**src/rtl/pipe_hazard_ctrl.sv**
```systemverilog
// Pipeline sequencing controller: stage enables, load-use bubbles, branch flushes,
// and the data-memory request/ack handshake with a sticky timeout error.
module pipe_hazard_ctrl #(
  parameter logic [4:0] OP_LOAD  = 5'b10100,
  parameter logic [4:0] OP_STORE = 5'b10101,
  parameter int         TIMEOUT  = 16,
  parameter int         CNT_W    = 16
) (
  input  logic             clk,
  input  logic             reset,
  input  logic [19:0]      ins,
  input  logic             ins_valid,
  input  logic             flush_req,
  input  logic             dmem_ack,
  output logic             pc_en,
  output logic             ifid_en,
  output logic             idex_bubble,
  output logic             pipe_en,
  output logic             dmem_req,
  output logic [CNT_W-1:0] stall_cnt,
  output logic             timeout_err,
  output logic [1:0]       fsm_state
);

  localparam int WAIT_W = $clog2(TIMEOUT + 1);

  typedef enum logic [1:0] {
    RUN      = 2'd0,
    MEM_WAIT = 2'd1,
    ERR      = 2'd2
  } state_e;

  state_e             state_q, state_d;
  logic [WAIT_W-1:0]  wait_cnt_q, wait_cnt_d;
  logic [CNT_W-1:0]   stall_cnt_q, stall_cnt_d;
  logic               timeout_err_q, timeout_err_d;
  logic               acked_q, acked_d;
  logic               ex_valid_q, ex_valid_d;
  logic [4:0]         ex_op_q, ex_op_d;
  logic [4:0]         ex_rd_q, ex_rd_d;
  logic               mem_valid_q, mem_valid_d;
  logic [4:0]         mem_op_q, mem_op_d;

  logic               mem_access;
  logic               is_imm;
  logic               hazard;

  // An access already acknowledged stays in MEM for the release cycle; it must not
  // be requested again while the pipeline moves it on.
  assign mem_access = mem_valid_q & ((mem_op_q == OP_LOAD) | (mem_op_q == OP_STORE)) & ~acked_q;
  assign is_imm     = (ins[19:18] == 2'b01);
  assign hazard     = ins_valid & ex_valid_q & (ex_op_q == OP_LOAD) &
                      ((ins[9:5] == ex_rd_q) | (~is_imm & (ins[4:0] == ex_rd_q)));

  always_comb begin
    state_d       = state_q;
    wait_cnt_d    = wait_cnt_q;
    timeout_err_d = timeout_err_q;
    acked_d       = 1'b0;
    pc_en         = 1'b0;
    ifid_en       = 1'b0;
    pipe_en       = 1'b0;
    idex_bubble   = 1'b0;
    dmem_req      = 1'b0;

    case (state_q)
      RUN: begin
        dmem_req = mem_access;
        if (mem_access & ~dmem_ack) begin
          state_d    = MEM_WAIT;
          wait_cnt_d = WAIT_W'(1);
        end else if (flush_req) begin
          pc_en       = 1'b1;
          ifid_en     = 1'b1;
          pipe_en     = 1'b1;
          idex_bubble = 1'b1;
        end else if (hazard) begin
          pipe_en     = 1'b1;
          idex_bubble = 1'b1;
        end else begin
          pc_en   = 1'b1;
          ifid_en = 1'b1;
          pipe_en = 1'b1;
        end
      end
      MEM_WAIT: begin
        dmem_req = 1'b1;
        if (dmem_ack) begin
          state_d    = RUN;
          acked_d    = 1'b1;
          wait_cnt_d = '0;
        end else if (wait_cnt_q == WAIT_W'(TIMEOUT)) begin
          state_d       = ERR;
          timeout_err_d = 1'b1;
        end else begin
          wait_cnt_d = wait_cnt_q + WAIT_W'(1);
        end
      end
      ERR: begin
        timeout_err_d = 1'b1;
      end
      default: begin
        state_d = RUN;
      end
    endcase

    if (reset) begin
      pc_en       = 1'b0;
      ifid_en     = 1'b0;
      pipe_en     = 1'b0;
      idex_bubble = 1'b1;
      dmem_req    = 1'b0;
    end

    ex_valid_d  = ex_valid_q;
    ex_op_d     = ex_op_q;
    ex_rd_d     = ex_rd_q;
    mem_valid_d = mem_valid_q;
    mem_op_d    = mem_op_q;
    if (pipe_en) begin
      ex_valid_d  = ins_valid & ~idex_bubble;
      ex_op_d     = ins[19:15];
      ex_rd_d     = ins[14:10];
      mem_valid_d = ex_valid_q;
      mem_op_d    = ex_op_q;
    end

    stall_cnt_d = stall_cnt_q;
    if (~pc_en && (stall_cnt_q != {CNT_W{1'b1}})) begin
      stall_cnt_d = stall_cnt_q + CNT_W'(1);
    end
  end

  always_ff @(posedge clk) begin
    if (reset) begin
      state_q       <= RUN;
      wait_cnt_q    <= '0;
      stall_cnt_q   <= '0;
      timeout_err_q <= 1'b0;
      acked_q       <= 1'b0;
      ex_valid_q    <= 1'b0;
      ex_op_q       <= '0;
      ex_rd_q       <= '0;
      mem_valid_q   <= 1'b0;
      mem_op_q      <= '0;
    end else begin
      state_q       <= state_d;
      wait_cnt_q    <= wait_cnt_d;
      stall_cnt_q   <= stall_cnt_d;
      timeout_err_q <= timeout_err_d;
      acked_q       <= acked_d;
      ex_valid_q    <= ex_valid_d;
      ex_op_q       <= ex_op_d;
      ex_rd_q       <= ex_rd_d;
      mem_valid_q   <= mem_valid_d;
      mem_op_q      <= mem_op_d;
    end
  end

  assign stall_cnt   = stall_cnt_q;
  assign timeout_err = timeout_err_q;
  assign fsm_state   = state_q;

endmodule

```
**config.mk**
```make
export PLATFORM = ihp-sg13g2
export DESIGN_NAME = pipe_hazard_ctrl
export DESIGN_NICKNAME = d
export VERILOG_FILES = /design/src/rtl/pipe_hazard_ctrl.sv
export SDC_FILE = /design/constraint.sdc
export NUM_CORES = 1
export LEC_CHECK = 0
export BUFFER_PORTS_ARGS = -buffer_cell sg13g2_buf_2
export CAP_MARGIN = 15
export CORE_MARGIN = 20
export CORE_UTILIZATION = 55
export DETAILED_ROUTE_END_ITERATION = 16
export PLACE_DENSITY_LB_ADDON = 0.15
export SETUP_SLACK_MARGIN = 0.2
export SYNTH_ARGS = -nofsm -noshare
export SYNTH_HDL_FRONTEND = slang
export SYNTH_SLANG_ARGS = --single-unit
```
**constraint.sdc**
```tcl
create_clock -name clk -period 1.9 [get_ports clk]
set_input_delay 0.095 -clock clk [delete_from_list [all_inputs] [get_ports clk]]
set_output_delay 0.095 -clock clk [all_outputs]
set_load 0.01 [all_outputs]
```
==> results of run 1 <==
[per-stage QoR]
step	std cells	hold WS, ps	setup slack [ps]	util (%)
finish	374	37.91	336.3	70.39
detailed placement	358	270.2	355.5	68.06
CTS	374	25.11	337.3	70.39
global placement	358	266.6	439.0	68.06
global route	374	22.64	202.1	70.39
floorplan	306	200.8	665.3	-
[power groups by stage]
stage               clock [mW]  combinational, mW  sequential, mW
floorplan                    0             0.0476            1.20
global placement             0             0.0784            1.20
detailed placement           0             0.0804            1.20
CTS                      0.408             0.0805            1.19
global route             0.444             0.0919            1.19
finish                   0.392             0.0820            1.19
[final cells by class]
cell class	instances	area, sq um	area share [%]
clock buffer	9	130.6	2.569
inverter	15	81.65	1.605
timing repair buffer	65	558.8	10.99
tie	41	297.6	5.851
multi-input combinational	196	1970	38.74
clock inverter	7	38.10	0.7492
sequential	41	2009	39.49
[kinds of logic after synthesis]
logic type / after synthesis / synth area share (%)
AO/OA/AOI/OAI: 47 / 11.10
XOR/XNOR: 10 / 3.483
buffers and inverters: 28 / 4.354
flip-flops: 41 / 48.19
multiplexers: 7 / 3.048
other: 1 / 0.1741
AND/OR/NAND/NOR: 132 / 29.65
[critical path, stage by stage, from the launching register on]
cell	delay, ps
dfrbpq_1	200
xor2_1	130
nor4_2	150
a22oi_1	110
o21ai_1	290
buf_1	220
nand3_1	110
a221oi_1	190
[state kept, by name, indices dropped and copies added (netlist names)]
signal and cells:
stall_cnt 16, ex_op_q 5, ex_rd_q 5, wait_cnt_q 5
mem_op_q 4, fsm_state 2, acked_q 1, ex_valid_q 1
mem_valid_q 1, timeout_err 1
[metal layers]
layer   global-route usage [%]  share of wire (%)  vias up
Metal5                       0                  0        -
Metal4                       0                2.5        0
Metal3                   9.630                 40       42
Metal2                   18.81                 58      860
Metal1                       -                  -     1124
[how the worst min path moves through the flow]
stage            start  cells after the start    endpoint
3_5_place_dp   ins[16]                      3  ex_op_q[1]
4_1_cts        ins[11]                      3  ex_rd_q[1]
3_3_place_gp   ins[17]                      3  ex_op_q[2]
6_report       ins[11]                      3  ex_rd_q[1]
5_1_grt        ins[16]                      3  ex_op_q[1]
2_1_floorplan  ins[15]                      2  ex_op_q[0]
[synthesized netlist by cell type, types with 2 or more instances]
master / number / area share (%)
a21o_1: 6 / 1.8
a21oi_1: 34 / 7.4
a221oi_1: 2 / 0.70
a22oi_1: 2 / 0.52
and2_1: 6 / 1.3
and3_1: 4 / 1.2
and4_1: 4 / 1.4
buf_1: 10 / 1.7
buf_2: 3 / 0.65
dfrbpq_1: 41 / 48
inv_1: 15 / 2.0
mux2_1: 7 / 3.0
nand2_1: 37 / 6.4
nand2b_1: 6 / 1.3
nand3_1: 17 / 3.7
nand3b_1: 3 / 0.91
nand4_1: 10 / 2.6
nor2_1: 15 / 2.6
nor2b_1: 10 / 2.2
nor3_1: 9 / 2.0
nor3_2: 2 / 0.78
nor4_1: 3 / 0.78
nor4_2: 3 / 1.6
o21ai_1: 3 / 0.65
xor2_1: 10 / 3.5
==> impl_metrics.env, run 1 <==
export IMPL_status="finished, final reports clean"
export IMPL_slew_viol_final=0
export IMPL_chipHeight_um=127.1
export IMPL_power_total_mw=1.660
export IMPL_fin_area_sq_um=5086
export IMPL_antenna_found_initial=0
export IMPL_gp_congestion=0.4817
export IMPL_combPwrFrac_pct=4.9
export IMPL_drive_gt1_share_pct=16.58
export IMPL_synth_cell_area_sq_um=4168
export IMPL_dp_hpwl_um=6085
export IMPL_port_buffers=48
export IMPL_power_density_nw_per_um2=326.5
export IMPL_r2r_end="stall_cnt[13]"
export IMPL_drt_total_wl_um=7671
export IMPL_rsz0062_at_grt="false"
export IMPL_internal_power_mw=1.398
export IMPL_ff2ff_setup_slack_ps=340
export IMPL_p_sw_share_pct=15.77
export IMPL_ys_ff_latch=41
export IMPL_crit_end="stall_cnt[13]"
export IMPL_place_area_sq_um=4917
export IMPL_min_path_type="input pin to register"
export IMPL_crit_path_start_kind="register"
export IMPL_crit_fanout=8
export IMPL_wl_metal3_um=3035
export IMPL_postSynthAreaPerCell_sq_um=15.67
export IMPL_layout_commonest_cell="buf_2"
export IMPL_drt_antenna_violating_nets=0
export IMPL_tightest_slew_ps=388.2
export IMPL_power_frac_seq_pct=71.5
export IMPL_h_tree_depth=3
export IMPL_power_leakage_nw=151.8
export IMPL_track_usage_pct=6.813
export IMPL_post_cts_setup_buffers=0
export IMPL_synth_cell_types=29
export IMPL_power_switching_mw=0.2618
export IMPL_remaining_drc_errors=0
export IMPL_ff2ff_path_depth=7
export IMPL_critPathArrivalTime_ps=1640
export IMPL_synth_flop_cell="dfrbpq_1"
export IMPL_drv_fanout=0
export IMPL_post_route_period_util_pct=82.30
export IMPL_r2r_start="ex_rd_q[1]"
export IMPL_yosysSeqAreaShare_pct=48.19
export IMPL_drv_cap=0
export IMPL_start_util_pct=57.68
export IMPL_cp_end_kind="register"
export IMPL_grt_pass1_wl_um=12300
export IMPL_clkPwrFrac_pct=23.6
export IMPL_timing_worst_setup_path_type="register to register"
export IMPL_ctsLongestPathBuffers=2
export IMPL_yosysWarnings=1
export IMPL_grt_max_degree=9
export IMPL_grt_pass1_vias=2055
export IMPL_cp_required_ps=1970
export IMPL_syn2layout_area_growth_pct=22.03
export IMPL_routed_via_density=5.417
export IMPL_setup_violations=0
export IMPL_syn_inst=266
export IMPL_wl_metal4_um=192
export IMPL_dr_pass1_iters=4
export IMPL_grt_ovfl_total=0
export IMPL_core_area_sq_um=7225
export IMPL_die_area_sq_um=16140
export IMPL_metal2Wirelength_um=4443
export IMPL_post_route_min_period_ps=1564
export IMPL_slew_headroom_pct=84.52
export IMPL_final_cell_mix="buf_2, dfrbpq_1, tiehi"
export IMPL_nFillCells=368
export IMPL_vias=2026
export IMPL_clock_fmax_mhz=639.5
export IMPL_hold_buffers=0
export IMPL_cts_root_buf="buf_4"
export IMPL_skew_ps=6.449
export IMPL_wl_per_cell_um=20.51
export IMPL_fin_setup_tns_ps=0
export IMPL_nets=394
export IMPL_nWellTaps=0
export IMPL_crit_start="ex_rd_q[1]"
export IMPL_n_antenna_cell=0
export IMPL_hold_viol=0
export IMPL_pin_count=49
export IMPL_cts_buffers=9
export IMPL_die_w_um=127.1
export IMPL_clk_pin_slew_worst_paths_ps=50
export IMPL_cts_tree="built"
export IMPL_rows=22
export IMPL_drt_iter0_markers=137
export IMPL_cts_sinks=41
export IMPL_ir_drop_v=0.003689
export IMPL_insertion_delay_ps=230
export IMPL_cts_resized=0
Power figures use the tool's default switching activity.
==> run 2: changes to the inputs <==
Settings changed: ABC_AREA from default to 1, CORE_UTILIZATION 55 to 50.
Clock period 1.9 ns to 1.35 ns, I/O delays scaled along.
==> run 2 against run 1 <==
Effect of this change: the flow now finishes with violations (setup timing); clock power increased by 42%; cell area increased by 23%; area after synthesis decreased by 0.39%; final cell count increased by 26%; flip-flop and latch count unchanged; sequential share of layout area decreased by 7.0 points; hold slack got worse by 20 ps; via count increased by 21%; utilization increased by 8.9 points; first-iteration DRC count increased by 8.8%; synthesized cell count increased by 6.8%; setup slack got worse by 450 ps; largest cell class unchanged; highest routed layer is now Metal5.
==> impl_metrics.env, run 2 <==
export IMPL_status="finished, violations left"
export IMPL_violations="setup timing"
export IMPL_dr_pass1_iters=4
export IMPL_vias=2449
export IMPL_multi_input_area_sq_um=1949
export IMPL_ys_ff_latch=41
export IMPL_layout_commonest_cell="buf_1"
export IMPL_port_buffers=48
export IMPL_cp_end_kind="register"
export IMPL_timing_worst_setup_path_type="register to register"
export IMPL_rsz0062_at_grt="true"
export IMPL_nWellTaps=0
export IMPL_yosysWarnings=1
export IMPL_crit_path_max_incr_delay_ps=210
export IMPL_drive_gt1_share_pct=31.14
export IMPL_power_leakage_nw=145.7
export IMPL_clk_pin_slew_worst_paths_ps=50
export IMPL_nets=492
export IMPL_cp_required_ps=1470
export IMPL_chipHeight_um=131.1
export IMPL_crit_fanout=8
export IMPL_syn2layout_area_growth_pct=50.57
export IMPL_drv_fanout=0
export IMPL_layout_setup_ws_ps=-117.1
export IMPL_nFillCells=333
export IMPL_syn_inst=284
export IMPL_drv_cap=0
export IMPL_postSynthAreaPerCell_sq_um=14.62
export IMPL_crit_chain="nand3_1, nor3_2, nand4_1, nor3_2, nand4_1, buf_2, nand2_2, buf_8, nand2_1, nor2b_1"
export IMPL_skew_ps=6.228
export IMPL_power_total_mw=2.445
export IMPL_netlist_area_leader_share_pct=48.38
export IMPL_h_tree_depth=3
export IMPL_post_route_period_util_pct=108.7
export IMPL_cts_tree="built"
export IMPL_hold_depth=2
export IMPL_drt_iter0_markers=149
export IMPL_whs_ps=17.85
export IMPL_grt_ovfl_total=0
export IMPL_synth_area_leaders="dfrbpq_1, a21oi_1, inv_1"
export IMPL_insertion_delay_ps=230
export IMPL_die_w_um=131.1
export IMPL_synth_cell_types=29
export IMPL_slew_headroom_pct=89.84
export IMPL_n_antenna_cell=0
export IMPL_track_usage_pct=7.135
export IMPL_ir_drop_v=0.006800
export IMPL_ctsLongestPathBuffers=2
export IMPL_regArea_sq_um=2030
export IMPL_core_area_sq_um=7887
export IMPL_cts_buffers=9
export IMPL_routed_via_density=5.189
export IMPL_power_density_nw_per_um2=391.2
export IMPL_cts_root_buf="buf_4"
export IMPL_cts_sinks=41
export IMPL_gp_congestion=0.5042
export IMPL_antenna_found_initial=0
export IMPL_crit_path_start_kind="register"
export IMPL_grt_pass1_vias=2263
export IMPL_slew_viol_final=0
export IMPL_synth_common_cells="inv_1, dfrbpq_1, a21oi_1, nand2_1, nor2_1"
export IMPL_start_util_pct=52.63
export IMPL_clock_fmax_mhz=681.6
export IMPL_synth_cell_area_sq_um=4151
export IMPL_largest_reg_flops=16
export IMPL_critPathArrivalTime_ps=1590
export IMPL_drt_total_wl_um=9746
export IMPL_dp_hpwl_um=5996
export IMPL_setup_violations=16
export IMPL_hold_viol=0
export IMPL_post_route_min_period_ps=1467
export IMPL_yosysSeqAreaShare_pct=48.38
export IMPL_grt_max_degree=9
export IMPL_slowest_stage="dfrbpq_2"
export IMPL_ff2ff_path_depth=10
export IMPL_grt_pass1_wl_um=13920
export IMPL_place_ws_ps=7.433
export IMPL_pin_count=49
export IMPL_die_area_sq_um=17190
export IMPL_min_path_type="input pin to register"
export IMPL_synth_flop_cell="dfrbpq_1"
export IMPL_fin_setup_tns_ps=-1299
export IMPL_tightest_slew_ps=254.7
export IMPL_final_cell_mix="buf_1, buf_2, inv_1"
export IMPL_synth_top_area_cell="dfrbpq_1"
export IMPL_rows=23
export IMPL_wl_per_cell_um=20.65
export IMPL_remaining_drc_errors=0
export IMPL_drt_antenna_violating_nets=0
export IMPL_yosysMostFrequentCell="inv_1"
-- run 2: changes by cell type in the layout (fill, tap and decap cells not counted), moves of 12 or more --
cell | previous run | this run
nand2_1 | 37 | 18
o21ai_1 | 3 | 19
a21oi_1 | 34 | 22
dfrbpq_2 | 0 | 12
nand2_2 | 0 | 16
dfrbpq_1 | 41 | 29
inv_1 | 22 | 44
buf_1 | 17 | 66
-- run 2: cell families after synthesis --
family / synth area share [%]
compound gates: 12.41
xor+xnor: 5.944
buf+inv: 8.479
flops: 48.38
other cells: 0.1748
simple gates: 24.61
-- run 2: what timing repair did --
action                                  4_1_cts  5_1_grt
hold buffers                                  7        1
setup buffers                                43       15
pin swaps                                    17       30
resized for setup                            18       65
endpoints found under the hold margin         7        1
endpoints found under the setup margin       35       41
-- run 2: cell type report --
| type | count | area share (%) |
|---|---|---|
| multi-input combinational | 187 | 31.18 |
| sequential | 41 | 32.48 |
| timing repair buffer | 143 | 24.73 |
| clock buffer | 9 | 2.090 |
| clock inverter | 7 | 0.6096 |
| inverter | 44 | 4.151 |
| tie | 41 | 4.761 |
-- run 2: report_power, final --
part / internal (mW) / total [mW] / switching, mW
Combinational: 0.0930 / 0.198 / 0.105
Clock: 0.261 / 0.556 / 0.295
Sequential: 1.67 / 1.69 / 0.0158
Total: 2.03 / 2.45 / 0.416
-- run 2: worst max-delay path: cells and delay by family (launching register included) --
kind | cells | cell delay [ps]
and+or+nand+nor | 8 | 920
buffers and inverters | 2 | 230
DFF | 1 | 210
-- run 2: path summary, 6_finish.rpt --
check               startpoint      endpoint  slack (ps)
setup / recovery  stall_cnt[2]  stall_cnt[8]        -120
hold / removal           reset    ex_valid_q          20
setup reg to reg  stall_cnt[2]  stall_cnt[8]        -120
hold reg to reg    timeout_err   timeout_err         300
-- run 2: routing by layer --
layer / routed length [um] / up-vias / global-route usage, %
Metal2: 5856 / 1070 / 20.71
Metal4: 488 / 4 / 0.1907
Metal3: 3393 / 94 / 9.208
Metal5: 8 / - / 0
Metal1: - / 1281 / -
-- run 2: stage by stage --
stage / util (%) / cells / instance area (sq um)
global route: 79.25 / 472 / 6251
floorplan: - / 324 / 4456
CTS: 72.74 / 456 / 5737
global placement: 64.09 / 390 / 5055
finish: 79.25 / 472 / 6251
detailed placement: 64.09 / 390 / 5055
==> run 3: changes to the inputs <==
Settings changed: PLACE_DENSITY_LB_ADDON 0.15 to 0.08.
==> run 3 against run 2 <==
Effect of this change: the run still ends with setup timing unresolved; wire length down 0.57%; non-clock buffer count up 2; register-to-register slack worse by 30 ps; critical endpoint is now stall_cnt[13]; clock-buffer cell count unchanged; maximum frequency down 2.1%; utilization up 0.41 points; largest power group unchanged; die area unchanged; clock power up 0.7%; sequential share of layout area down 0.14 points; critical path depth up 2; setup slack worse by 32 ps.
==> impl_metrics.env, run 3 (same netlist as run 2, synthesis figures left out) <==
export IMPL_internal_power_mw=2.026
export IMPL_drt_antenna_violating_nets=0
export IMPL_place_area_sq_um=5086
export IMPL_vias=2440
export IMPL_drv_fanout=0
export IMPL_cts_buffers=9
export IMPL_dr_pass1_iters=4
export IMPL_rows=23
export IMPL_status="finished, violations left"
export IMPL_drv_cap=0
export IMPL_track_usage_pct=6.995
export IMPL_power_switching_mw=0.4166
export IMPL_cp_required_ps=1460
export IMPL_r2r_end="stall_cnt[13]"
export IMPL_grt_ovfl_total=0
export IMPL_grt_pass1_vias=2288
export IMPL_nWellTaps=0
export IMPL_h_tree_depth=3
export IMPL_rsz0062_at_grt="true"
export IMPL_cts_tree="built"
export IMPL_wl_per_cell_um=20.44
export IMPL_crit_end="stall_cnt[13]"
export IMPL_whs_ps=10.03
export IMPL_gp_congestion=0.5021
export IMPL_ff2ff_setup_slack_ps=-150
export IMPL_largest_reg_flops=16
export IMPL_fin_setup_tns_ps=-633.1
export IMPL_skew_ps=7.723
export IMPL_violations="setup timing"
export IMPL_final_cell_mix="buf_1, buf_2, inv_1"
export IMPL_layout_setup_ws_ps=-149.2
export IMPL_crit_path_max_incr_delay_ps=200
export IMPL_pin_count=49
export IMPL_crit_chain="buf_1, nand2_2, nor3_2, nand4_1, nor3_2, nand3_1, buf_4, nor3_2, buf_2, nor3_2, nor2b_2, nor2_2"
export IMPL_grt_pass1_wl_um=13820
export IMPL_insertion_delay_ps=230
export IMPL_clkPwrFrac_pct=22.9
export IMPL_p_sw_share_pct=17.06
export IMPL_post_route_period_util_pct=111.1
export IMPL_chipHeight_um=131.1
export IMPL_layout_commonest_cell="buf_1"
export IMPL_n_antenna_cell=0
export IMPL_dp_hpwl_um=6107
export IMPL_drive_gt1_share_pct=30.38
export IMPL_slew_viol_final=0
export IMPL_place_ws_ps=-40.19
export IMPL_critPathArrivalTime_ps=1610
export IMPL_power_density_nw_per_um2=388.8
export IMPL_min_path_type="input pin to register"
export IMPL_antenna_found_initial=0
export IMPL_crit_start="stall_cnt[1]"
export IMPL_clock_fmax_mhz=667.0
export IMPL_tightest_slew_ps=202.5
export IMPL_clk_pin_slew_worst_paths_ps=50
export IMPL_ctsLongestPathBuffers=2
export IMPL_timing_worst_setup_path_type="register to register"
export IMPL_die_area_sq_um=17190
export IMPL_remaining_drc_errors=0
export IMPL_slew_headroom_pct=91.92
export IMPL_grt_max_degree=9
export IMPL_nFillCells=323
export IMPL_core_area_sq_um=7887
export IMPL_routed_via_density=5.148
export IMPL_ir_drop_v=0.003364
export IMPL_fin_area_sq_um=6283
export IMPL_crit_fanout=4
export IMPL_cp_common_cell="nor3_2"
export IMPL_crit_path_start_kind="register"
export IMPL_drt_total_wl_um=9690
export IMPL_post_route_min_period_ps=1499
export IMPL_cp_end_kind="register"
export IMPL_cts_sinks=41
export IMPL_port_buffers=48
export IMPL_drt_iter0_markers=181
export IMPL_ff2ff_path_depth=12
export IMPL_syn2layout_area_growth_pct=51.35
export IMPL_hold_viol=0
export IMPL_die_w_um=131.1
export IMPL_nets=494
export IMPL_r2r_start="stall_cnt[1]"
export IMPL_slowest_stage="dfrbpq_2"
export IMPL_cts_root_buf="buf_4"
export IMPL_setup_violations=12
export IMPL_combPwrFrac_pct=7.9
export IMPL_power_leakage_nw=145.7
export IMPL_start_util_pct=52.63
export IMPL_power_frac_seq_pct=69.2
-- run 3: cell count changes in the layout (fill, tap and decap cells not counted), sizes merged --
cell         previous run  this run
dlygate4sd3             8         7
buf                   144       147
-- run 3: per-layer routing --
metal / global-route usage [%] / wire (um) / part of all wire, %
Metal2: 19.95 / 5807 / 60
Metal3: 9.289 / 3514 / 36
Metal4: 0.1907 / 367 / 3.8
Metal5: 0 / 0 / 0
-- run 3: area by class of cell --
cell class	count	area, sq um	share of cell area, %
Inverter	44	261.3	4.158
Clock buffer	9	130.6	2.079
Sequential cell	41	2032	32.34
Clock inverter	7	38.10	0.6064
Timing Repair Buffer	145	1589	25.30
Tie cell	41	297.6	4.736
Multi-Input combinational cell	187	1934	30.78
-- run 3: worst max-delay path, delay by kind of cell, from the launching register on --
family	cells	cell delay, ps
AND/OR/NAND/NOR	9	850
buffers and inverters	3	330
flip-flops	1	200
-- run 3: what timing repair did --
| action | CTS | global route |
|---|---|---|
| hold endpoints to repair | 7 | 0 |
| hold buffers | 7 | 0 |
| pin swaps | 16 | 14 |
| gates resized for setup | 29 | 57 |
| endpoints found under the setup margin | 36 | 41 |
| setup buffers | 37 | 15 |
| cloned | 0 | 0 |
-- run 3: worst min-delay path by stage --
stage                       endpoint  cells after the start     from  slack, ps
final                     ex_rd_q[2]                      3  ins[12]         10
after global routing      ex_rd_q[2]                      3  ins[12]        -10
after CTS                 ex_rd_q[0]                      3  ins[10]         10
after detailed placement  ex_op_q[1]                      3  ins[16]        230
after global placement    ex_rd_q[1]                      3  ins[11]        230
after floorplan           ex_op_q[2]                      2  ins[17]        170
-- run 3: power groups by stage --
stage          logic, mW  registers [mW]  clock network, mW
2_1_floorplan     0.0853            1.71                  0
3_3_place_gp       0.148            1.71                  0
3_5_place_dp       0.150            1.71                  0
4_1_cts            0.171            1.69              0.568
5_1_grt            0.214            1.69              0.621
6_report           0.193            1.69              0.560
-- run 3: through the flow --
| step | utilization [%] | instances | total power, mW |
|---|---|---|---|
| finish | 79.66 | 474 | 2.443 |
| global route | 79.66 | 474 | 2.524 |
| CTS | 72.79 | 459 | 2.428 |
| detailed placement | 64.48 | 399 | 1.857 |
| global placement | 64.48 | 399 | 1.853 |
| floorplan | - | 324 | 1.791 |
